Note: the PDK is modified. The flow below ran on ASAP7 with modified .lib files, in which the cells' delays, pin capacitances and power were randomly rescaled. The results are therefore not those of the original ASAP7. The other PDK files (.lef, .gds, wire RC) are unchanged.

==> config.mk <==
export PLATFORM = asap7
export DESIGN_NAME = miriscv_lsu_flat
export DESIGN_NICKNAME = d
export VERILOG_FILES = /design/src/rtl/miriscv_lsu_pkg.sv /design/src/rtl/miriscv_lsu_if.sv /design/src/rtl/miriscv_lsu_extend.sv /design/src/rtl/miriscv_lsu.sv /design/src/flat_wrapper.sv
export SDC_FILE = /design/constraint.sdc
export NUM_CORES = 1
export LEC_CHECK = 0
export BC_NLDM_LIB_FILES = /design/modified/asap7sc7p5t_AO_RVT_FF_nldm_211120.lib /design/modified/asap7sc7p5t_INVBUF_RVT_FF_nldm_220122.lib /design/modified/asap7sc7p5t_OA_RVT_FF_nldm_211120.lib /design/modified/asap7sc7p5t_SIMPLE_RVT_FF_nldm_211120.lib /design/modified/asap7sc7p5t_SEQ_RVT_FF_nldm_220123.lib
export BUFFER_PORTS_ARGS = -buffer_cell BUFx2_ASAP7_75t_R
export CORE_MARGIN = 2.5
export CORE_UTILIZATION = 41
export CORNER = BC
export CTS_CLUSTER_DIAMETER = 40
export DETAILED_ROUTE_END_ITERATION = 7
export PLACE_DENSITY = 0.81
export SLEW_MARGIN = 30
export SYNTH_ARGS = -nofsm -noshare
export SYNTH_HDL_FRONTEND = slang
export SYNTH_SLANG_ARGS = --single-unit
==> constraint.sdc <==
# times in ps, capacitances in fF
create_clock -name clk_i -period 260 [get_ports clk_i]
set_input_delay 52 -clock clk_i [delete_from_list [all_inputs] [get_ports clk_i]]
set_output_delay 52 -clock clk_i [all_outputs]
set_load 3 [all_outputs]
==> src/rtl/miriscv_lsu_pkg.sv <==
// Shared types and helpers for the load/store unit: funct3 size codes, FSM state,
// byte-enable and store-data replication functions.
package miriscv_lsu_pkg;

  localparam logic [2:0] LSU_B  = 3'b000;
  localparam logic [2:0] LSU_H  = 3'b001;
  localparam logic [2:0] LSU_W  = 3'b010;
  localparam logic [2:0] LSU_BU = 3'b100;
  localparam logic [2:0] LSU_HU = 3'b101;

  typedef enum logic {
    StIdle,
    StWaitRvalid
  } lsu_state_t;

  // Enables beyond bit 3 fall off the top, so misaligned halves lose their upper byte.
  function automatic logic [3:0] lsu_be(input logic [2:0] size, input logic [1:0] offset);
    case (size)
      LSU_B, LSU_BU: return 4'b0001 << offset;
      LSU_H, LSU_HU: return 4'b0011 << offset;
      default:       return 4'b1111;
    endcase
  endfunction

  function automatic logic [31:0] lsu_wdata(input logic [2:0] size, input logic [31:0] data);
    case (size)
      LSU_B, LSU_BU: return {4{data[7:0]}};
      LSU_H, LSU_HU: return {2{data[15:0]}};
      default:       return data;
    endcase
  endfunction

endpackage

==> src/rtl/miriscv_lsu_if.sv <==
// Data-port bus between the LSU (master) and the on-chip RAM (slave).
interface miriscv_lsu_if;
  logic        data_req;
  logic        data_we;
  logic [3:0]  data_be;
  logic [31:0] data_addr;
  logic [31:0] data_wdata;
  logic        data_gnt;
  logic        data_rvalid;
  logic [31:0] data_rdata;

  modport master (
    output data_req, data_we, data_be, data_addr, data_wdata,
    input  data_gnt, data_rvalid, data_rdata
  );

  modport slave (
    input  data_req, data_we, data_be, data_addr, data_wdata,
    output data_gnt, data_rvalid, data_rdata
  );
endinterface

==> src/rtl/miriscv_lsu_extend.sv <==
// Load-data alignment: shift the read word down by the byte offset, then
// sign- or zero-extend according to the funct3 size code.
module miriscv_lsu_extend
  import miriscv_lsu_pkg::*;
(
  input  logic [31:0] word_i,
  input  logic [1:0]  offset_i,
  input  logic [2:0]  size_i,
  output logic [31:0] data_o
);

  logic [31:0] shifted;

  assign shifted = word_i >> {offset_i, 3'b000};

  always_comb begin
    case (size_i)
      LSU_B:   data_o = {{24{shifted[7]}}, shifted[7:0]};
      LSU_BU:  data_o = {24'b0, shifted[7:0]};
      LSU_H:   data_o = {{16{shifted[15]}}, shifted[15:0]};
      LSU_HU:  data_o = {16'b0, shifted[15:0]};
      default: data_o = shifted;
    endcase
  end

endmodule

==> src/rtl/miriscv_lsu.sv <==
// Load/store unit: one core request becomes one word-aligned bus transaction.
// Optional misalignment trap enabled by defining MIRISCV_LSU_MISALIGN_EXC_EN.
module miriscv_lsu
  import miriscv_lsu_pkg::*;
(
  input  logic                 clk_i,
  input  logic                 rst_n_i,
  input  logic                 lsu_req_i,
  input  logic                 lsu_we_i,
  input  logic [2:0]           lsu_size_i,
  input  logic [31:0]          lsu_addr_i,
  input  logic [31:0]          lsu_data_i,
  output logic [31:0]          lsu_data_o,
  output logic                 lsu_stall_req_o,
  output logic                 lsu_misalign_o,
  miriscv_lsu_if.master        data_if
);

  lsu_state_t  state_q, state_d;
  logic [2:0]  size_q, size_d;
  logic [1:0]  offset_q, offset_d;
  logic        misalign;
  logic [31:0] ext_data;

`ifdef MIRISCV_LSU_MISALIGN_EXC_EN
  always_comb begin
    misalign = 1'b0;
    if (lsu_req_i && (state_q == StIdle)) begin
      case (lsu_size_i)
        LSU_B, LSU_BU: misalign = 1'b0;
        LSU_H, LSU_HU: misalign = lsu_addr_i[0];
        default:       misalign = |lsu_addr_i[1:0];
      endcase
    end
  end
`else
  assign misalign = 1'b0;
`endif

  assign lsu_misalign_o     = misalign;
  assign data_if.data_we    = lsu_we_i;
  assign data_if.data_addr  = {lsu_addr_i[31:2], 2'b00};
  assign data_if.data_be    = lsu_be(lsu_size_i, lsu_addr_i[1:0]);
  assign data_if.data_wdata = lsu_wdata(lsu_size_i, lsu_data_i);

  always_ff @(posedge clk_i or negedge rst_n_i) begin
    if (!rst_n_i) begin
      state_q  <= StIdle;
      size_q   <= 3'b000;
      offset_q <= 2'b00;
    end else begin
      state_q  <= state_d;
      size_q   <= size_d;
      offset_q <= offset_d;
    end
  end

  always_comb begin
    state_d  = state_q;
    size_d   = size_q;
    offset_d = offset_q;
    unique case (state_q)
      StIdle: begin
        if (lsu_req_i && !misalign && data_if.data_gnt) begin
          state_d  = StWaitRvalid;
          size_d   = lsu_size_i;
          offset_d = lsu_addr_i[1:0];
        end
      end
      StWaitRvalid: begin
        if (data_if.data_rvalid) state_d = StIdle;
      end
      default: state_d = StIdle;
    endcase
  end

  miriscv_lsu_extend u_extend (
    .word_i   (data_if.data_rdata),
    .offset_i (offset_q),
    .size_i   (size_q),
    .data_o   (ext_data)
  );

  // Responses seen in StIdle (late or after reset) fall through untouched.
  always_comb begin
    data_if.data_req = 1'b0;
    lsu_stall_req_o  = 1'b0;
    lsu_data_o       = 32'b0;
    unique case (state_q)
      StIdle: begin
        if (lsu_req_i && !misalign) begin
          data_if.data_req = 1'b1;
          lsu_stall_req_o  = 1'b1;
        end
      end
      StWaitRvalid: begin
        lsu_stall_req_o = ~data_if.data_rvalid;
        if (data_if.data_rvalid) lsu_data_o = ext_data;
      end
      default: ;
    endcase
  end

endmodule

==> src/flat_wrapper.sv <==
// flat-port wrapper written by rule: the top's interface ports become plain ports
module miriscv_lsu_flat import miriscv_lsu_pkg::*;
  (clk_i, rst_n_i, lsu_req_i, lsu_we_i, lsu_size_i, lsu_addr_i, lsu_data_i, lsu_data_o, lsu_stall_req_o, lsu_misalign_o, data_if_data_req, data_if_data_we, data_if_data_be, data_if_data_addr, data_if_data_wdata, data_if_data_gnt, data_if_data_rvalid, data_if_data_rdata);
  miriscv_lsu_if data_if_i ();
  input  logic clk_i;
  input  logic rst_n_i;
  input  logic lsu_req_i;
  input  logic lsu_we_i;
  input  logic [2:0] lsu_size_i;
  input  logic [31:0] lsu_addr_i;
  input  logic [31:0] lsu_data_i;
  output logic [31:0] lsu_data_o;
  output logic lsu_stall_req_o;
  output logic lsu_misalign_o;
  output wire logic [$bits(data_if_i.data_req)-1:0] data_if_data_req;
  output wire logic [$bits(data_if_i.data_we)-1:0] data_if_data_we;
  output wire logic [$bits(data_if_i.data_be)-1:0] data_if_data_be;
  output wire logic [$bits(data_if_i.data_addr)-1:0] data_if_data_addr;
  output wire logic [$bits(data_if_i.data_wdata)-1:0] data_if_data_wdata;
  input wire logic [$bits(data_if_i.data_gnt)-1:0] data_if_data_gnt;
  input wire logic [$bits(data_if_i.data_rvalid)-1:0] data_if_data_rvalid;
  input wire logic [$bits(data_if_i.data_rdata)-1:0] data_if_data_rdata;
  assign data_if_data_req = data_if_i.data_req;
  assign data_if_data_we = data_if_i.data_we;
  assign data_if_data_be = data_if_i.data_be;
  assign data_if_data_addr = data_if_i.data_addr;
  assign data_if_data_wdata = data_if_i.data_wdata;
  assign data_if_i.data_gnt = data_if_data_gnt;
  assign data_if_i.data_rvalid = data_if_data_rvalid;
  assign data_if_i.data_rdata = data_if_data_rdata;
  miriscv_lsu u_core (.clk_i(clk_i), .rst_n_i(rst_n_i), .lsu_req_i(lsu_req_i), .lsu_we_i(lsu_we_i), .lsu_size_i(lsu_size_i), .lsu_addr_i(lsu_addr_i), .lsu_data_i(lsu_data_i), .lsu_data_o(lsu_data_o), .lsu_stall_req_o(lsu_stall_req_o), .lsu_misalign_o(lsu_misalign_o), .data_if(data_if_i));
endmodule
==> asap7_excerpts/config.mk <==
# Excerpt of asap7/config.mk
# The design's config.mk overrides what is set with ?=.
export DONT_USE_CELLS          = *x1p*_ASAP7* *xp*_ASAP7*
export DONT_USE_CELLS          += SDF* ICG*
export IO_PLACER_H             ?= M4
export IO_PLACER_V             ?= M5
export PLACE_DENSITY ?= 0.60
export MIN_ROUTING_LAYER       ?= M2
export MIN_CLK_ROUTING_LAYER   ?= M4
export MAX_ROUTING_LAYER       ?= M7
==> asap7_excerpts/tech.lef <==
# Excerpt of asap7/lef/asap7_tech_1x_201209.lef
LAYER M2
  TYPE ROUTING ;
  DIRECTION HORIZONTAL ;
  WIDTH 0.018 ;
  PITCH 0.045 0.036 ;
END M2
LAYER M3
  TYPE ROUTING ;
  DIRECTION VERTICAL ;
  PITCH 0.036 ;
  WIDTH 0.018 ;
END M3
LAYER M4
  TYPE ROUTING ;
  DIRECTION HORIZONTAL ;
  PITCH 0.048 ;
  WIDTH 0.024 ;
END M4
LAYER M5
  TYPE ROUTING ;
  DIRECTION VERTICAL ;
  PITCH 0.048 ;
  WIDTH 0.024 ;
END M5
LAYER M6
  TYPE ROUTING ;
  DIRECTION HORIZONTAL ;
  PITCH 0.064 ;
  WIDTH 0.032 ;
END M6
LAYER M7
  TYPE ROUTING ;
  DIRECTION VERTICAL ;
  PITCH 0.064 ;
  WIDTH 0.032 ;
  TYPE ROUTING ;
  DIRECTION VERTICAL ;
END M7
# Excerpt of asap7/lef/asap7sc7p5t_28_R_1x_220121a.lef
SITE asap7sc7p5t
  CLASS CORE ;
  SIZE 0.054 BY 0.270 ;
END asap7sc7p5t
==> asap7_excerpts/setRC.tcl <==
# Excerpt of asap7/setRC.tcl
# Resistance in kohm and capacitance in fF, per um of wire. Final timing uses extracted values instead.
set_layer_rc -layer M2 -resistance 4.62311E-02 -capacitance 1.84542E-01
set_layer_rc -layer M3 -resistance 3.63251E-02 -capacitance 1.53955E-01
set_layer_rc -layer M4 -resistance 2.03083E-02 -capacitance 1.89434E-01
set_layer_rc -layer M5 -resistance 1.93005E-02 -capacitance 1.71593E-01
set_layer_rc -layer M6 -resistance 1.18619E-02 -capacitance 1.76146E-01
set_layer_rc -layer M7 -resistance 1.25311E-02 -capacitance 1.47030E-01
set_wire_rc -signal -resistance 3.23151E-02 -capacitance 1.73323E-01
set_wire_rc -clock -resistance 5.13971E-02 -capacitance 1.44549E-01
==> asap7_excerpts/modified/cells.lib <==
/* modified .lib (not the original values) */
/* An excerpt, not the whole library; the values are the modified ones that the flow read. Cells:
   for some kinds of gate, the type with the most instances after synthesis of run 1. Some cells of
   the worst setup path after synthesis of run 1 are included. Some of that path's arcs have their
   delay table, with only the index points near the path's slews and loads. Further tables are
   examples, with their first few index points only. All files have the units and conditions of the
   first. Everything else is left out. */
/* /design/modified/asap7sc7p5t_AO_RVT_FF_nldm_211120.lib (modified) */
library (asap7sc7p5t_AO_RVT_FF_nldm_211120) {
  delay_model : table_lookup;
  capacitive_load_unit (1,ff);
  leakage_power_unit : "1pW";
  time_unit : "1ps";
  voltage_unit : "1V";
  nom_voltage : 0.77;
  lu_table_template (delay_template_7x7_x1) {
    variable_1 : input_net_transition;
    variable_2 : total_output_net_capacitance;
  }
  power_lut_template (power_template_7x7_x1) {
    variable_1 : input_transition_time;
    variable_2 : total_output_net_capacitance;
  }
  cell (AO21x1_ASAP7_75t_R) {
    area : 0.08748;
    leakage_power () {
      value : 132.044;
    }
    pin (Y) {
      direction : output;
      function : "(A1 * A2) + (B)";
      internal_power () {
        related_pin : "B";
        when : "(!A1 * !A2)";
        rise_power (power_template_7x7_x1) {
          index_1 ("5, 10");
          index_2 ("0.72, 1.44, 2.88");
          values ( \
            "0.112107, 0.117381, 0.121954", \
            "0.106724, 0.111064, 0.115798" \
          );
        }
      }
    }
    pin (A1) {
      direction : input;
      capacitance : 0.403005;
    }
    pin (A2) {
      direction : input;
      capacitance : 0.412212;
    }
    pin (B) {
      direction : input;
      capacitance : 0.412401;
    }
  }
  cell (AOI21x1_ASAP7_75t_R) {
    area : 0.11664;
    pin (Y) {
      direction : output;
      function : "(!A1 * !B) + (!A2 * !B)";
      timing () {
        related_pin : "A2";
        timing_sense : negative_unate;
        timing_type : combinational;
        cell_fall (delay_template_7x7_x1) {
          index_1 ("5, 10");
          index_2 ("1.44, 2.88");
          values ( \
            "9.49765, 13.171", \
            "10.7258, 14.4305" \
          );
        }
      }
    }
    pin (A1) {
      direction : input;
      capacitance : 0.805863;
    }
    pin (A2) {
      direction : input;
      capacitance : 0.70835;
    }
    pin (B) {
      direction : input;
      capacitance : 0.807053;
    }
  }
}
/* /design/modified/asap7sc7p5t_INVBUF_RVT_FF_nldm_220122.lib (modified) */
library (asap7sc7p5t_INVBUF_RVT_FF_nldm_211120) {
  lu_table_template (delay_template_7x7_x1) {
    variable_1 : input_net_transition;
    variable_2 : total_output_net_capacitance;
  }
  power_lut_template (power_template_7x7_x1) {
    variable_1 : input_transition_time;
    variable_2 : total_output_net_capacitance;
  }
  cell (BUFx12f_ASAP7_75t_R) {
    area : 0.26244;
    pin (Y) {
      direction : output;
      function : "A";
      timing () {
        related_pin : "A";
        timing_sense : positive_unate;
        timing_type : combinational;
        cell_fall (delay_template_7x7_x1) {
          index_1 ("5, 10");
          index_2 ("5.76, 11.52");
          values ( \
            "13.2322, 15.1188", \
            "14.9632, 16.8512" \
          );
        }
      }
    }
    pin (A) {
      direction : input;
      capacitance : 1.84724;
    }
  }
  cell (BUFx2_ASAP7_75t_R) {
    area : 0.0729;
    leakage_power () {
      value : 104.374;
    }
    pin (Y) {
      direction : output;
      function : "A";
      internal_power () {
        related_pin : "A";
        rise_power (power_template_7x7_x1) {
          index_1 ("5, 10");
          index_2 ("1.44, 2.88");
          values ( \
            "0.218548, 0.228521", \
            "0.212006, 0.220691" \
          );
        }
      }
    }
    pin (A) {
      direction : input;
      capacitance : 0.4097;
    }
  }
  cell (INVx1_ASAP7_75t_R) {
    area : 0.04374;
    leakage_power () {
      value : 72.7341;
    }
    pin (Y) {
      direction : output;
      function : "!A";
      timing () {
        related_pin : "A";
        timing_sense : negative_unate;
        timing_type : combinational;
        cell_rise (delay_template_7x7_x1) {
          index_1 ("5, 10, 20");
          index_2 ("0.72, 1.44, 2.88");
          values ( \
            "5.5599, 7.67398, 11.8137", \
            "7.14212, 9.4742, 13.5953", \
            "9.38125, 12.479, 17.3602" \
          );
        }
      }
    }
    pin (A) {
      direction : input;
      capacitance : 0.546973;
    }
  }
}
/* /design/modified/asap7sc7p5t_OA_RVT_FF_nldm_211120.lib (modified) */
library (asap7sc7p5t_OA_RVT_FF_nldm_211120) {
  lu_table_template (delay_template_7x7_x1) {
    variable_1 : input_net_transition;
    variable_2 : total_output_net_capacitance;
  }
  cell (OA21x2_ASAP7_75t_R) {
    area : 0.10206;
    leakage_power () {
      value : 280.591;
    }
    pin (Y) {
      direction : output;
      function : "(A1 * B) + (A2 * B)";
      timing () {
        related_pin : "A1";
        timing_sense : positive_unate;
        timing_type : combinational;
        cell_fall (delay_template_7x7_x1) {
          index_1 ("5, 10");
          index_2 ("2.88, 5.76");
          values ( \
            "17.3322, 20.9973", \
            "18.2771, 21.9444" \
          );
        }
      }
    }
    pin (A1) {
      direction : input;
      capacitance : 0.544154;
    }
    pin (A2) {
      direction : input;
      capacitance : 0.570671;
    }
    pin (B) {
      direction : input;
      capacitance : 0.559962;
    }
  }
}
/* /design/modified/asap7sc7p5t_SIMPLE_RVT_FF_nldm_211120.lib (modified) */
library (asap7sc7p5t_SIMPLE_RVT_FF_nldm_250407) {
  lu_table_template (delay_template_7x7) {
    variable_1 : input_net_transition;
    variable_2 : total_output_net_capacitance;
  }
  power_lut_template (power_template_7x7) {
    variable_1 : input_transition_time;
    variable_2 : total_output_net_capacitance;
  }
  cell (AND2x2_ASAP7_75t_R) {
    area : 0.08748;
    cell_leakage_power : 126.118;
    leakage_power () {
      value : 126.118;
    }
    pin (Y) {
      direction : output;
      function : "(A * B)";
      timing () {
        related_pin : "A";
        timing_sense : positive_unate;
        timing_type : combinational;
        cell_rise (delay_template_7x7) {
          index_1 ("5, 10");
          index_2 ("1.44, 2.88, 5.76");
          values ( \
            "12.6074, 14.7662, 18.4901", \
            "13.4489, 15.6056, 19.3246" \
          );
        }
      }
      internal_power () {
        related_pin : "B";
        rise_power (power_template_7x7) {
          index_1 ("5, 10");
          index_2 ("1.44, 2.88");
          values ( \
            "0.502402, 0.519179", \
            "0.494806, 0.50947" \
          );
        }
      }
    }
    pin (A) {
      direction : input;
      capacitance : 0.475043;
    }
    pin (B) {
      direction : input;
      capacitance : 0.484689;
    }
  }
  cell (NAND2x1_ASAP7_75t_R) {
    area : 0.08748;
    cell_leakage_power : 116.106;
    leakage_power () {
      value : 116.106;
    }
    pin (Y) {
      direction : output;
      function : "(!A) + (!B)";
      timing () {
        related_pin : "A";
        timing_sense : negative_unate;
        timing_type : combinational;
        cell_rise (delay_template_7x7) {
          index_1 ("5, 10");
          index_2 ("0.72, 1.44, 2.88");
          values ( \
            "7.91004, 9.95234, 13.9223", \
            "9.58186, 11.6364, 15.6333" \
          );
        }
      }
    }
    pin (A) {
      direction : input;
      capacitance : 0.949502;
    }
    pin (B) {
      direction : input;
      capacitance : 0.950884;
    }
  }
  cell (NOR2x1_ASAP7_75t_R) {
    area : 0.08748;
    cell_leakage_power : 67.8919;
    leakage_power () {
      value : 67.8919;
    }
    pin (Y) {
      direction : output;
      function : "(!A * !B)";
      timing () {
        related_pin : "A";
        timing_sense : negative_unate;
        timing_type : combinational;
        cell_rise (delay_template_7x7) {
          index_1 ("5, 10");
          index_2 ("0.72, 1.44, 2.88");
          values ( \
            "6.31528, 8.07355, 11.5125", \
            "7.44964, 9.26403, 12.7202" \
          );
        }
      }
    }
    pin (A) {
      direction : input;
      capacitance : 1.03497;
    }
    pin (B) {
      direction : input;
      capacitance : 1.04898;
    }
  }
  cell (OR2x2_ASAP7_75t_R) {
    area : 0.08748;
    cell_leakage_power : 140.975;
    leakage_power () {
      value : 140.975;
    }
    pin (Y) {
      direction : output;
      function : "(A) + (B)";
      timing () {
        related_pin : "A";
        timing_sense : positive_unate;
        timing_type : combinational;
        cell_rise (delay_template_7x7) {
          index_1 ("5, 10");
          index_2 ("1.44, 2.88, 5.76");
          values ( \
            "11.9983, 13.9768, 17.4645", \
            "13.3093, 15.2826, 18.7769" \
          );
        }
      }
    }
    pin (A) {
      direction : input;
      capacitance : 0.505225;
    }
    pin (B) {
      direction : input;
      capacitance : 0.503397;
    }
  }
  cell (TIEHIx1_ASAP7_75t_R) {
    area : 0.04374;
    cell_leakage_power : 1.18484;
    leakage_power () {
      value : 1.18484;
    }
    pin (H) {
      direction : output;
      function : "1";
    }
  }
}
/* /design/modified/asap7sc7p5t_SEQ_RVT_FF_nldm_220123.lib (modified) */
library (asap7sc7p5t_SEQ_RVT_FF_nldm_220123) {
  lu_table_template (delay_template_7x7) {
    variable_1 : input_net_transition;
    variable_2 : total_output_net_capacitance;
  }
  cell (DFFASRHQNx1_ASAP7_75t_R) {
    area : 0.37908;
    leakage_power () {
      value : 436.637;
    }
    pin (QN) {
      direction : output;
      function : "IQN";
      timing () {
        related_pin : "CLK";
        timing_sense : non_unate;
        timing_type : rising_edge;
        cell_fall (delay_template_7x7) {
          index_1 ("5, 10");
          index_2 ("0.72, 1.44, 2.88");
          values ( \
            "33.9658, 37.6099, 43.4836", \
            "35.3908, 39.0394, 44.9139" \
          );
        }
      }
    }
    pin (CLK) {
      direction : input;
      capacitance : 0.427679;
    }
    pin (D) {
      direction : input;
      capacitance : 0.529915;
    }
    pin (RESETN) {
      direction : input;
      capacitance : 0.682473;
    }
    pin (SETN) {
      direction : input;
      capacitance : 0.989791;
    }
    ff (IQN,IQNN) {
      clear : "!SETN";
      clocked_on : "CLK";
      next_state : "!D";
      preset : "!RESETN";
    }
  }
}
(results with the modified .lib)
## After elaboration in Yosys (flattened, before gate mapping)

Cells that the tools add are included.

- Equality and inequality tests: 6
- Shift operators: 3
- Muxes and demuxes: 11
- Bitwise logic cells: 2
- Reduce and logical (&&, ||, !) cells: 6

Operators with widths:

| operator | number |
|---|---|
| case mux 32 bit (4 select lines) | 1 |
| two-way mux 32 bit | 2 |
| case mux 32 bit (2 select lines) | 1 |
| >> shifter 32 x 5 -> 32 bit | 1 |
| equality test 3 bit (second input constant) | 4 |
| case mux 4 bit (2 select lines) | 1 |
| equality test 3 x 1 -> 1 bit (second input constant) | 2 |
| logical NOT 3 bit | 2 |
| two-way mux 1 bit | 4 |
| case mux 1 bit (2 select lines) | 2 |
| OR reduction 2 bit | 2 |
| << shifter 1 x 2 -> 4 bit (first input constant) | 1 |
| << shifter 2 x 2 -> 4 bit (first input constant) | 1 |
| NOT 1 bit | 2 |
| AND reduction 2 bit | 1 |
| logical AND 1 bit | 1 |

- Flip-flop bits (word level): 6
- Input bits: 105
- Output and inout port bits: 104
- Word-level logic and storage cells: 31

## Longest topological paths before layout

Gate-level depths: netlist of run 1.

- Word-level depth: 4
- Depth in mapped cells: 8

## Hierarchy

A second synthesis of run 1 with hierarchy kept.

- Cells, all modules: 383
- Area, all modules: 34.671 sq um

By module, submodules not included:

| module | times used | cells each | area an instance (sq um) |
|---|---|---|---|
| miriscv_lsu | 1 | 226 | 20.077 |
| miriscv_lsu_extend | 1 | 157 | 14.595 |

## Worst setup path after synthesis of run 1

No wires, ideal clock.

- Path kind: flip-flop to output port
- Start: register u_core.offset_q[0]
- End: output port lsu_data_o[20]
- Arrival: 173.0 ps
- Required time: 208.0 ps
- Path slack: 35.0 ps
- Cell stages (with the launch flop): 9
- Cell sequence: DFFASRHQNx1 BUFx6f NAND2x1 OA21x2 AOI21x1 AO32x1 BUFx6f BUFx12f OA21x2

- Word-level cells in the longest chain between the ends: 4

Ends and longest elaborated chain:

| element | line | source |
|---|---|---|
| start: declaration | miriscv_lsu.sv:21 | `logic [1:0] offset_q, offset_d;` |
| start signal: assignment | miriscv_lsu.sv:54 | `offset_q <= offset_d;` |
| >> shifter 32 x 5 -> 32 bit | miriscv_lsu_extend.sv:14 | `assign shifted = word_i >> {offset_i, 3'b000};` |
| case mux 32 bit (4 select lines) | miriscv_lsu_extend.sv:17 | `case (size_i)` |
| two-way mux 32 bit | miriscv_lsu.sv:98 | `if (data_if.data_rvalid) lsu_data_o = ext_data;` |
| two-way mux 32 bit | miriscv_lsu.sv:89 | `unique case (state_q)` |
| end: declaration | flat_wrapper.sv:12 | `output logic [31:0] lsu_data_o;` |

Every way passes these cells.

## Final worst setup path of run 1

- Start: register u_core.offset_q[0]
- End: output port lsu_data_o[22]

The elaborated chain is that of the path after synthesis.

## The excerpt's cells in the synthesized netlist of run 1

Cells by type:

| library cell | number | area of all instances (sq um) |
|---|---|---|
| BUFx2 | 93 | 6.780 |
| AO21x1 | 64 | 5.599 |
| AND2x2 | 58 | 5.074 |
| OA21x2 | 29 | 2.960 |
| INVx1 | 13 | 0.569 |
| OR2x2 | 9 | 0.787 |
| NOR2x1 | 8 | 0.700 |
| AOI21x1 | 7 | 0.816 |
| DFFASRHQNx1 | 6 | 2.274 |
| NAND2x1 | 5 | 0.437 |
| BUFx12f | 1 | 0.262 |
| TIEHIx1 | 1 | 0.044 |
| other types (9) | 37 | 3.980 |
| all cells | 331 | 30.283 |

## Worst setup path after synthesis of run 1, arc by arc

No wires, ideal clock.

- Path kind: flip-flop to output port
- Clock arrival at the launching flip-flop: 0.0 ps

Arcs:

| library cell | pins | edges | slew at the input (ps) | fanout | load capacitance (fF) | arc delay (ps) |
|---|---|---|---|---|---|---|
| DFFASRHQNx1 | CLK -> QN | rise -> fall | 0.0 | 2 | 1.89 | 38.0 |
| BUFx6f | A -> Y | fall -> fall | 20.0 | 10 | 5.63 | 19.5 |
| NAND2x1 | A -> Y | fall -> rise | 9.2 | 1 | 0.56 | 8.9 |
| OA21x2 | B -> Y | rise -> rise | 9.4 | 2 | 1.71 | 15.6 |
| AOI21x1 | A2 -> Y | rise -> fall | 8.5 | 4 | 2.10 | 12.1 |
| AO32x1 | A2 -> Y | fall -> fall | 18.2 | 1 | 0.94 | 30.3 |
| BUFx6f | A -> Y | fall -> fall | 12.4 | 7 | 5.11 | 16.6 |
| BUFx12f | A -> Y | fall -> fall | 8.5 | 10 | 5.44 | 14.3 |
| OA21x2 | A1 -> Y | fall -> fall | 6.8 | 1 | 3.00 | 17.8 |

- Arrival: 173.0 ps
- Required time: 208.0 ps
- Path slack: 35.0 ps

(results with the modified .lib)
==> results of run 1 <==
-- where the power goes --
part / total [W] / leakage (nW) / internal (W) / switching, W
Clock: 0.0000245 / 0.157 / 0.0000147 / 0.00000971
Combinational: 0.000316 / 36.6 / 0.000164 / 0.000151
Sequential: 0.0000372 / 1.59 / 0.0000287 / 0.00000849
-- cell type report --
type / count / area, um2 / area share (%)
Tap cell: 62 / 1.81 / 4.78
Sequential cell: 6 / 2.27 / 6.02
Timing Repair Buffer: 157 / 12.6 / 33.4
Tie cell: 9 / 0.394 / 1.04
Multi-Input combinational cell: 212 / 19.9 / 52.6
Inverter: 14 / 0.627 / 1.66
Clock buffer: 3 / 0.219 / 0.578
-- metrics by stage --
step	hold WS, ps	area [um2]	power, W	TNS, ps
global placement	55.1	36.2	0.000330	0
floorplan	36.3	30.6	0.000304	0
detailed placement	55.5	36.2	0.000332	0
global route	21.1	37.8	0.000395	-82.4
finish	22.3	37.8	0.000377	-14.8
CTS	22.4	36.8	0.000366	0
-- flip-flops by register name (all words and copies together), names as in the netlist --
signal and cells:
u_core.size_q 3, u_core.offset_q 2, u_core.state_q 1
-- final timing paths --
| kind | from | end | slack (ps) | cells after the start |
|---|---|---|---|---|
| max | u_core.offset_q[0] | lsu_data_o[22] | -2 | 8 |
| min | rst_n_i | u_core.offset_q[1] | 22 | 1 |
| max reg2reg | u_core.offset_q[0] | u_core.offset_q[0] | 136 | 4 |
| min reg2reg | u_core.size_q[2] | u_core.size_q[2] | 59 | 2 |
| max in group asynchronous | rst_n_i | u_core.size_q[2] | 228 | 1 |
| min in group clk_i | lsu_size_i[2] | u_core.size_q[2] | 43 | 2 |
-- metal layers --
metal	up-vias	routed length, um
M1	1161	-
M2	1474	325
M3	268	365
M4	87	253
M5	26	82
M6	0	8
M7	-	0
-- worst max-delay path: stages (launching register included) --
cell and delay (ps):
DFFASRHQNx1 39, BUFx6f 19, NAND2x1 10, OA21x2 16, AOI21x1 10, AO32x1 35
BUFx3 22, OA21x2 16, BUFx4f 14
-- cell families after synthesis --
| kind of cell | count (synthesis) |
|---|---|
| other cells | 2 |
| buf+inv | 111 |
| flops | 6 |
| compound gates | 117 |
| simple gates | 95 |
-- cell usage after synthesis (all sizes together) --
cell type | number | area (um2)
NOR2 | 8 | 0.700
NAND2 | 5 | 0.437
INV | 14 | 0.627
DFFASRHQN | 6 | 2.27
AND2 | 58 | 5.07
AO32 | 1 | 0.117
AO21 | 64 | 5.60
TIEHI | 1 | 0.0437
AOI22 | 7 | 1.02
BUF | 97 | 7.42
OR2 | 9 | 0.787
OA211 | 9 | 1.05
AND3 | 14 | 1.22
TIELO | 1 | 0.0437
AOI21 | 7 | 0.816
OA21 | 29 | 2.96
OR3 | 1 | 0.0875
-- repair_timing --
item / in CTS / in global routing
gates cloned: 0 / 1
gates resized for setup: 2 / 39
setup buffers: 3 / 1
hold buffers: 0 / 0
endpoints found under the setup margin: 24 / 21
pin swaps: 0 / 6
==> results.md, run 1 <==
* Vias in the first global route at 2756
* Vias per cell at 6.51
* Critical Path Fanout Max at 8
* Filler cells at 384
* PnR worst setup slack at -2.43 ps
* Starting Density at 42.4%
* M4 Use GR at 7.12%
* Layout area overhead at 24.8%
* Yosys cell types at 21
* Yosys reg bits at 6
* Arr. time, crit path at 210 ps
* GRT busiest layer: M2
* IO Port Bufs at 143
* Root Driver: BUFx2
* Rel. slew slack at around four fifths
* Fin nets at 508
* Max cap viols at 0
* Simple-gate portion of the synthesized area at 27.4%
* Final-report hold violation count at 0
* Yosys warns at 1
* Achievable Freq at between 3000 and 4000 MHz
* Die area at around 180 um2
* DRC viols at 0
* Worst-skew pair later-pin latency at 27 ps
* Most frequent cells in the layout: BUFx2, AO21x1, AND2x2, OA21x2, BUFx3
* Post-synthesis xor/xnor area fraction at 0%
* Cells after Synth at 331
* GRT overflow at 0
* Most common cell after layout, fill and taps aside: BUFx2
* Post-layout util at 52.9%
* GRT M3 Usage at 9.91%
* Post-route ant nets at 0
* Complex-gate fraction of the synthesized area at 38.2%
* Power Density at about 10000 nW/um2
* TritonCTS Sinks at 6
* Final min period at 262 ps
* Min-delay worst type: primary input to async pin
* Worst-Margin Slew at 65.8 ps
* Gr usage total at 6.33%
* Number of DRC markers in iteration 0 at 91
* Fin crit share at 101%
* Place WS at ~13 ps
* DIE WIDTH at 13.6 um
* Io pins at approximately 210
* Seq/Total Area, Yosys at 7.51%
* Layout cell share with drive strength beyond 1 at 66.3%
* Routed vias at 3016
* First-pass GRT wire length at 1490 um
* Antenna diode count at 0
* GR Util M2 at between 10% and 20%
* Placed Cells incl. Taps at 455
* Die H at 13.6 um
* Routability cong. at around 0.55
* Status: finished with violations
* CTS tree: built
* Routed WL at 1040 um
* Core Area at 71.4 um2
* Htree depth at 1
* Clock-pin slew on the worst setup and hold paths at 8 ps
* Critical path class: flop to output pin
* Peak supply drop at 0.00258 V
* Routed wire per std cell at 2.24 um
* Synthesized area at ~30 um2
* Final setup viols at 8
* RSZ-0062 raised after global routing: true
* Leak at 38.4 nW
* Combinational family with the most area after synthesis: compound AO/OA/AOI/OAI gates
* Floorplan row count at 31
* DRT Pass-1 Iters at 3
* CP Capture Type: output pin
* Max Slew Vio Count at 0
* Adder-cell share of the synthesized area at 0%
* Required @ worst endpoint at 208 ps
* HPWL Detailed at 907 um
* Violated checks: negative setup slack
* CP Launch Type: flop
* Cell Count, Final, Fillers Out at 463
* Synth Area per Inst at 0.0915 um2
* Num CTS Buffers at 3
* Max Buffers Root-to-Sink at 2
* Largest net degree at the start of global routing at 30
* Fin Clk Skew at 0.750 ps
No activity file was read; power rests on OpenSTA's default activity.
==> run 2: changes to the inputs <==
Settings changed: ABC_AREA from default to 1, CORE_UTILIZATION 41 to 42.
(results with the modified .lib)
==> run 2 against run 1 <==
Net effect: the flow now finishes without violations; die area rose by 1.7%; critical path depth did not move; register-to-register slack got worse by 13 ps; sequential share of layout area down 0.076 points; critical path type unchanged.
==> results.md, run 2 <==
* Number of setup buffers added after CTS at 0 (-3)
* Worst-skew pair later-pin latency at 27 ps (about the same)
* CP Launch Type: flop
* Main synth FF type: DFFASRHQNx1
* Max cap viols at 0 (unchanged)
* GRT overflow at 0 (unchanged)
* Final min period at 253 ps (-9.87 ps)
* Most frequent cells after synthesis: BUFx2, AND2x2, OAI21x1
* Yosys reg bits at 6 (unchanged)
* Largest net degree at the start of global routing at 38 (+27%)
* Fin nets at 515 (+1.4%)
* Area of the multi-input gates at 20.0 um2 (+0.66%)
* Layout area overhead at 20.2%
* Filler cells at 407 (+6.0%)
* Max Slew Vio Count at 0 (unchanged)
* Peak supply drop at 0.00210 V (-18%)
* Seq/Total Area, Yosys at 7.14% (-0.37 points)
* Vias in the first global route at 2878 (+4.4%)
* CTS tree: built
* Crit Reg-Reg Startpoint: u_core.state_q
* Largest register by flop count: u_core.size_q
* DRC viols at 0 (unchanged)
* Routability cong. at 0.623 (+13%)
* Post-route ant nets at 0 (unchanged)
* Yosys warns at 1 (unchanged)
* First-pass GRT wire length at 1560 um (+4.6%)
* CP Capture Type: output pin
* Top post-synthesis cells by area: BUFx2, OAI21x1, AND2x2, AO21x1, DFFASRHQNx1
* Cells after Synth at 340 (+2.7%)
* Clock-pin slew on the worst setup and hold paths at 9 ps (about the same)
* Required @ worst endpoint at 208 ps (about the same)
* Critical Path Fanout Max at 22 (+14)
* Routed WL at 1060 um (+2.4%)
* Fin area at 38.3 um2 (+1.3%)
* Int Pwr at 0.000184 W (-12%)
* Most common cell after layout, fill and taps aside: BUFx2
* Fin Clk Skew at 0.760 ps (+0.0103 ps)
* Routed wire per std cell at 2.26 um (+0.89%)
* Yosys top cell area share at 19.5% (-2.9 points)
* Worst-path cell with the longest stage delay: DFFASRHQNx1
* Starting Density at 44.0% (+1.6 points)
* Combinational family with the most area after synthesis: compound AO/OA/AOI/OAI gates
* Num CTS Buffers at 3 (unchanged)
* Worst Hold Slack at 22.0 ps (-0.204 ps)
* Setup slack, reg-to-reg at 123 ps (-13 ps)
* CP startpoint: u_core.offset_q[0]
* Post-synthesis xor/xnor area fraction at 0% (unchanged)
* HPWL Detailed at 961 um (+5.9%)
* Antenna diode count at 0 (unchanged)
* Power Density at 9740 nW/um2 (-2.4%)
* Io pins at 209 (unchanged)
* Core Area at 72.3 um2 (+1.3%)
* P_sw at 0.000189 W (+12%)
* Max Buffers Root-to-Sink at 2 (unchanged)
* Yosys cell types at 27 (+29%)
* Floorplan row count at 31 (unchanged)
* Complex-gate fraction of the synthesized area at 39.7% (+1.6 points)
* Synthesized area at 31.8 um2 (+5.2%)
* RSZ-0062 raised after global routing: false
* Htree depth at 1 (unchanged)
* Simple-gate portion of the synthesized area at 23.1% (-4.4 points)
* Final setup TNS at 0 ps (+14.8 ps)
* Root Driver: BUFx2
* Hold_buf cts at 0 (unchanged)
* IO Port Bufs at 143 (unchanged)
* Routed vias at 2964 (-1.7%)
* Sequential share of power at 10.2% (+0.3 points)
* Adder-cell share of the synthesized area at 0% (unchanged)
* Achievable Freq at 3960 MHz (+3.9%)
* Reg2reg path depth at 3 (-1)
* Die area at 188 um2 (+1.7%)
* Crit path top cell by count: INVx1
* Register area at 2.27 um2 (unchanged)
* Fin crit share at 97.1% (-3.8 points)
* Slowest stage delay, CP at 43 ps (+3 ps)
* Min-delay worst type: primary input to async pin
* Worst-Margin Slew at 84.4 ps (+18.6 ps)
* Leak at 35.9 nW (-6.5%)
* Layout cell share with drive strength beyond 1 at 55.1% (-11 points)
* Arr. time, crit path at 201 ps (-10 ps)
* Max reg flops at 3 (unchanged)
* Fraction of synthesis flops using an asynchronous set or reset pin at 100% (unchanged)
* Rel. slew slack at 73.6% (-5.8 points)
* Final-report hold violation count at 0 (unchanged)
* DRT Pass-1 Iters at 2 (-1)
* Sw frac at 50.7% (+5.8 points)
* Status: completed
* Vias per cell at 6.31 (-3.2%)
* Biggest registers after layout: u_core.size_q: 3 flops, u_core.offset_q: 2 flops, u_core.state_q: 1 flops
* DIE WIDTH at 13.7 um (+0.83%)
* Most common cell in the netlist: BUFx2
* Clock power share at 6.6% (about the same)
* Number of DRC markers in iteration 0 at 76 (-16%)
* TritonCTS Sinks at 6 (unchanged)
* Gr usage total at 6.41% (+0.077 points)
* Largest area contributor in the netlist: BUFx2
* Synth Area per Inst at 0.0937 um2 (+2.4%)
* Final setup viols at 0 (-8)
* Worst flop-to-flop path endpoint: u_core.offset_q[0]
* Critical path class: flop to output pin
* Combinational cell fraction of total power at 83.2% (-0.5 points)
* Critical-path cell list: INVx1, BUFx4f, AO21x1, NAND2x1, INVx1, OAI21x1, INVx3, BUFx2
* DP Area at 37.7 um2 (+4.1%)
* Die H at 13.7 um (+0.83%)
* Most frequent cells in the layout: BUFx2, AND2x2, OAI21x1, AO21x1, INVx1
[run 2: cell count changes in the layout (fill, tap and decap cells not counted), sizes merged, moves of 11 or more]
cell | before | now
OA21 | 29 | 18
NAND2 | 5 | 16
AND2 | 58 | 41
OAI21 | 0 | 36
AO21 | 64 | 31
INV | 14 | 41
[run 2: layout make-up]
cell class | count | area share (%)
multi-input cells | 198 | 52.2
repair buffers | 151 | 29.9
well taps | 62 | 4.72
tie cells | 9 | 1.03
inverters | 41 | 5.60
clock buffers | 3 | 0.571
flip-flops and latches | 6 | 5.94
[run 2: critical path, delay by kind of cell, from the launching register on]
| kind | cells | cell delay, ps |
|---|---|---|
| compound gates | 2 | 41 |
| buf+inv | 5 | 75 |
| simple gates | 1 | 10 |
| flops | 1 | 43 |
[run 2: routing by layer]
metal  GRT usage [%]  routed length, um  vias up
M6             0.255                  3        0
M4              8.10                274      121
M3              9.46                354      260
M1                 -                  -     1164
M2              10.8                325     1401
M7                 0                  0        -
M5              3.93                102       18
[run 2: cell families (layout without fill, tap and decap cells)]
logic type      Yosys count  in the layout
buf+inv                 134            195
simple gates             83             83
compound gates          115            115
flops                     6              6
other cells               2              9
[run 2: worst max-delay path by stage]
stage / end / slack [ps] / depth (start not counted)
after floorplan: lsu_data_o[24] / 54 / 8
after global placement: lsu_data_o[26] / 30 / 9
after global routing: lsu_data_o[18] / 0.9 / 8
final: lsu_data_o[20] / 7 / 8
after CTS: lsu_data_o[26] / 1 / 9
after detailed placement: lsu_data_o[26] / 24 / 9
[run 2: stage by stage]
stage,cells,utilization [%],total power [W],setup WS (ps)
4_1_cts,469,52.6,0.000371,1.13
5_1_grt,470,52.9,0.000392,0.883
3_3_place_gp,466,52.2,0.000340,30.1
2_1_floorplan,347,-,0.000318,53.9
3_5_place_dp,466,52.2,0.000344,24.1
6_report,470,52.9,0.000373,7.44
[run 2: power by group through the flow]
stage	Sequential (W)	Clock [W]	Combinational (W)
after global placement	0.0000377	0	0.000303
final	0.0000381	0.0000246	0.000310
after floorplan	0.0000327	0	0.000285
after CTS	0.0000377	0.0000251	0.000308
after global routing	0.0000385	0.0000265	0.000327
after detailed placement	0.0000380	0	0.000306
[run 2: what timing repair did]
action / 4_1_cts / 5_1_grt
cloned: 0 / 1
pin swaps: 0 / 1
gates resized for setup: 2 / 6
endpoints found under the setup margin: 16 / 16
hold endpoints to repair: 0 / 0
==> run 3: changes to the inputs <==
Settings changed: CTS_CLUSTER_DIAMETER 40 to default.
Clock period 260 ps to 271 ps, I/O delays scaled along.
(results with the modified .lib)
==> run 3 against run 2 <==
Net effect: clock skew shrank 0.17 ps; sequential power shrank 4%; routed wire length is essentially flat; worst hold slack gained 2.4 ps; core utilization shrank 0.16 points; largest power group unchanged.
==> results.md, run 3 (synthesized netlist as in run 2, its figures left out) <==
* Place WS at 29.3 ps (+5.12 ps)
* Max reg flops at 3 (unchanged)
* Register area at 2.27 um2 (unchanged)
* WL M3 at 360 um (+1.7%)
* Antenna diode count at 0 (unchanged)
* Post-layout util at 52.8% (-0.16 points)
* Post-route ant nets at 0 (unchanged)
* Routed WL at 1060 um (about the same)
* CP startpoint: u_core.offset_q[0]
* Clock power share at 6.7% (about the same)
* Clock-pin slew on the worst setup and hold paths at 9 ps (about the same)
* Routability cong. at 0.621 (-0.29%)
* DIE WIDTH at 13.7 um (unchanged)
* TritonCTS Sinks at 6 (unchanged)
* CTS tree: built
* Biggest registers after layout: u_core.size_q: 3 flops, u_core.offset_q: 2 flops, u_core.state_q: 1 flops
* HPWL Detailed at 961 um (about the same)
* Cell Count, Final, Fillers Out at 471 (+0.21%)
* Worst-skew pair later-pin latency at 27 ps (about the same)
* Routed wire per std cell at 2.25 um (-0.12%)
* Rel. slew slack at 73.8% (+0.16 points)
* Min-delay worst type: primary input to async pin
* Power Density at 9310 nW/um2 (-4.5%)
* Final-report hold violation count at 0 (unchanged)
* Critical-path cell list: INVx1, BUFx3, AO21x1, NAND2x1, INVx1, OAI21x1, INVx3, BUFx2
* Final setup TNS at 0 ps (unchanged)
* Int Pwr at 0.000174 W (-5.2%)
* First-pass GRT wire length at 1580 um (+1.0%)
* Number of DRC markers in iteration 0 at 99 (+30%)
* Slowest stage delay, CP at 43 ps (about the same)
* Final setup viols at 0 (unchanged)
* DRT Pass-1 Iters at 4 (+2)
* DRC viols at 0 (unchanged)
* Most common cell after layout, fill and taps aside: BUFx2
* CP Capture Type: output pin
* Num CTS Buffers at 3 (unchanged)
* CP Launch Type: flop
* Status: completed
* Layout area overhead at 19.9%
* Largest register by flop count: u_core.size_q
* IO Port Bufs at 143 (unchanged)
* Gr usage total at 6.45% (+0.044 points)
* Layout cell share with drive strength beyond 1 at 55.3% (+0.11 points)
* PnR worst setup slack at 13.1 ps (+5.67 ps)
* Final min period at 258 ps
* Fin Clk Skew at 0.589 ps (-0.171 ps)
* Crit Reg-Reg Startpoint: u_core.state_q
* Leak at 35.6 nW (-0.78%)
* Max Buffers Root-to-Sink at 2 (unchanged)
* P_sw at 0.000181 W (-4.4%)
* Worst-path cell with the longest stage delay: DFFASRHQNx1
* Achievable Freq at 3880 MHz
* Die H at 13.7 um (unchanged)
* Wire length on M2 at 333 um (+2.5%)
* Core Area at 72.3 um2 (unchanged)
* Required @ worst endpoint at 217 ps (+9 ps)
* Worst-Margin Slew at 83.9 ps (-0.509 ps)
* Sequential share of power at 10.2% (about the same)
* Fin nets at 516 (+0.19%)
* Max cap viols at 0 (unchanged)
* Max Slew Vio Count at 0 (unchanged)
* Die area at 188 um2 (unchanged)
* Vias in the first global route at 2933 (+1.9%)
* Arr. time, crit path at 204 ps (+3 ps)
* Starting Density at 44.0% (unchanged)
* GRT overflow at 0 (unchanged)
* Area of the multi-input gates at 20.0 um2 (unchanged)
* DR WL M4 at 271 um (-1.1%)
* Root Driver: BUFx2
* Sw frac at 50.9% (+0.21 points)
* Routed vias at 2989 (+0.84%)
* Setup slack, reg-to-reg at 133 ps (+10 ps)
* Critical Path Fanout Max at 22 (unchanged)
* Hold_buf cts at 0 (unchanged)
* Peak supply drop at 0.00235 V (+12%)
* Placed Cells incl. Taps at 467 (+0.21%)
* Largest net degree at the start of global routing at 33 (-13%)
* Most frequent cells in the layout: BUFx2, AND2x2, OAI21x1, AO21x1, INVx1
* Io pins at 209 (unchanged)
* RSZ-0062 raised after global routing: false
* Floorplan row count at 31 (unchanged)
* Critical path class: flop to output pin
* Filler cells at 405 (-0.49%)
* Crit path top cell by count: INVx1
* Fin crit share at 95.2%
* Cts repair resizes at 0 (-2)
* Htree depth at 1 (unchanged)
* Vias per cell at 6.35 (+0.63%)
* Combinational cell fraction of total power at 83.1% (about the same)
==> run 3: cell types whose count changed in the layout (fill, tap and decap cells not counted) <==
cell | before | now
BUFx3 | 4 | 7
BUFx12f | 1 | 0
BUFx4f | 1 | 0
==> run 3: metrics by stage <==
| step | hold slack, ps | cell area [um2] | power (W) |
|---|---|---|---|
| 3_5_place_dp | 39.6 | 37.8 | 0.000330 |
| 5_1_grt | 23.1 | 38.2 | 0.000374 |
| 4_1_cts | 24.3 | 38.2 | 0.000357 |
| 2_1_floorplan | 37.4 | 32.1 | 0.000305 |
| 3_3_place_gp | 38.8 | 37.8 | 0.000327 |
| 6_report | 24.5 | 38.2 | 0.000355 |
==> run 3: layout make-up <==
class,count,area share (%)
inverters,41,5.61
well taps,62,4.74
clock buffers,3,0.573
flip-flops and latches,6,5.96
repair buffers,152,29.7
tie cells,9,1.03
multi-input cells,198,52.4
==> run 3: what timing repair did <==
item / 4_1_cts / 5_1_grt
endpoints found under the setup margin: 1 / 0
endpoints found under the hold margin: 0 / 0
setup buffers: 1 / 0
==> run 3: worst max-delay path: cells and delay by family (launching register included) <==
| kind | cells | cell delay, ps |
|---|---|---|
| simple gates | 1 | 10 |
| compound gates | 2 | 43 |
| buf+inv | 5 | 78 |
| flops | 1 | 43 |
==> run 3: per-layer routing <==
metal | part of all wire (%) | global-route usage (%)
M7 | 0 | 0
M2 | 31 | 11.1
M3 | 34 | 9.79
M4 | 26 | 8.06
M6 | 0.28 | 0.255
M5 | 8.6 | 3.42
==> run 3: power groups by stage <==
stage | Sequential (W) | Clock [W] | Combinational (W)
finish | 0.0000364 | 0.0000238 | 0.000295
CTS | 0.0000363 | 0.0000240 | 0.000297
detailed placement | 0.0000380 | 0 | 0.000292
floorplan | 0.0000314 | 0 | 0.000274
global route | 0.0000369 | 0.0000255 | 0.000311
global placement | 0.0000375 | 0 | 0.000290
==> run 3: final timing paths <==
check | to | cells past startpoint
setup reg to reg | u_core.offset_q[1] | 3
hold reg to reg | u_core.state_q | 1
setup / recovery | lsu_data_o[20] | 8
hold / removal | u_core.size_q[1] | 1
min in group clk_i | u_core.state_q | 2
max in group asynchronous | u_core.size_q[0] | 1
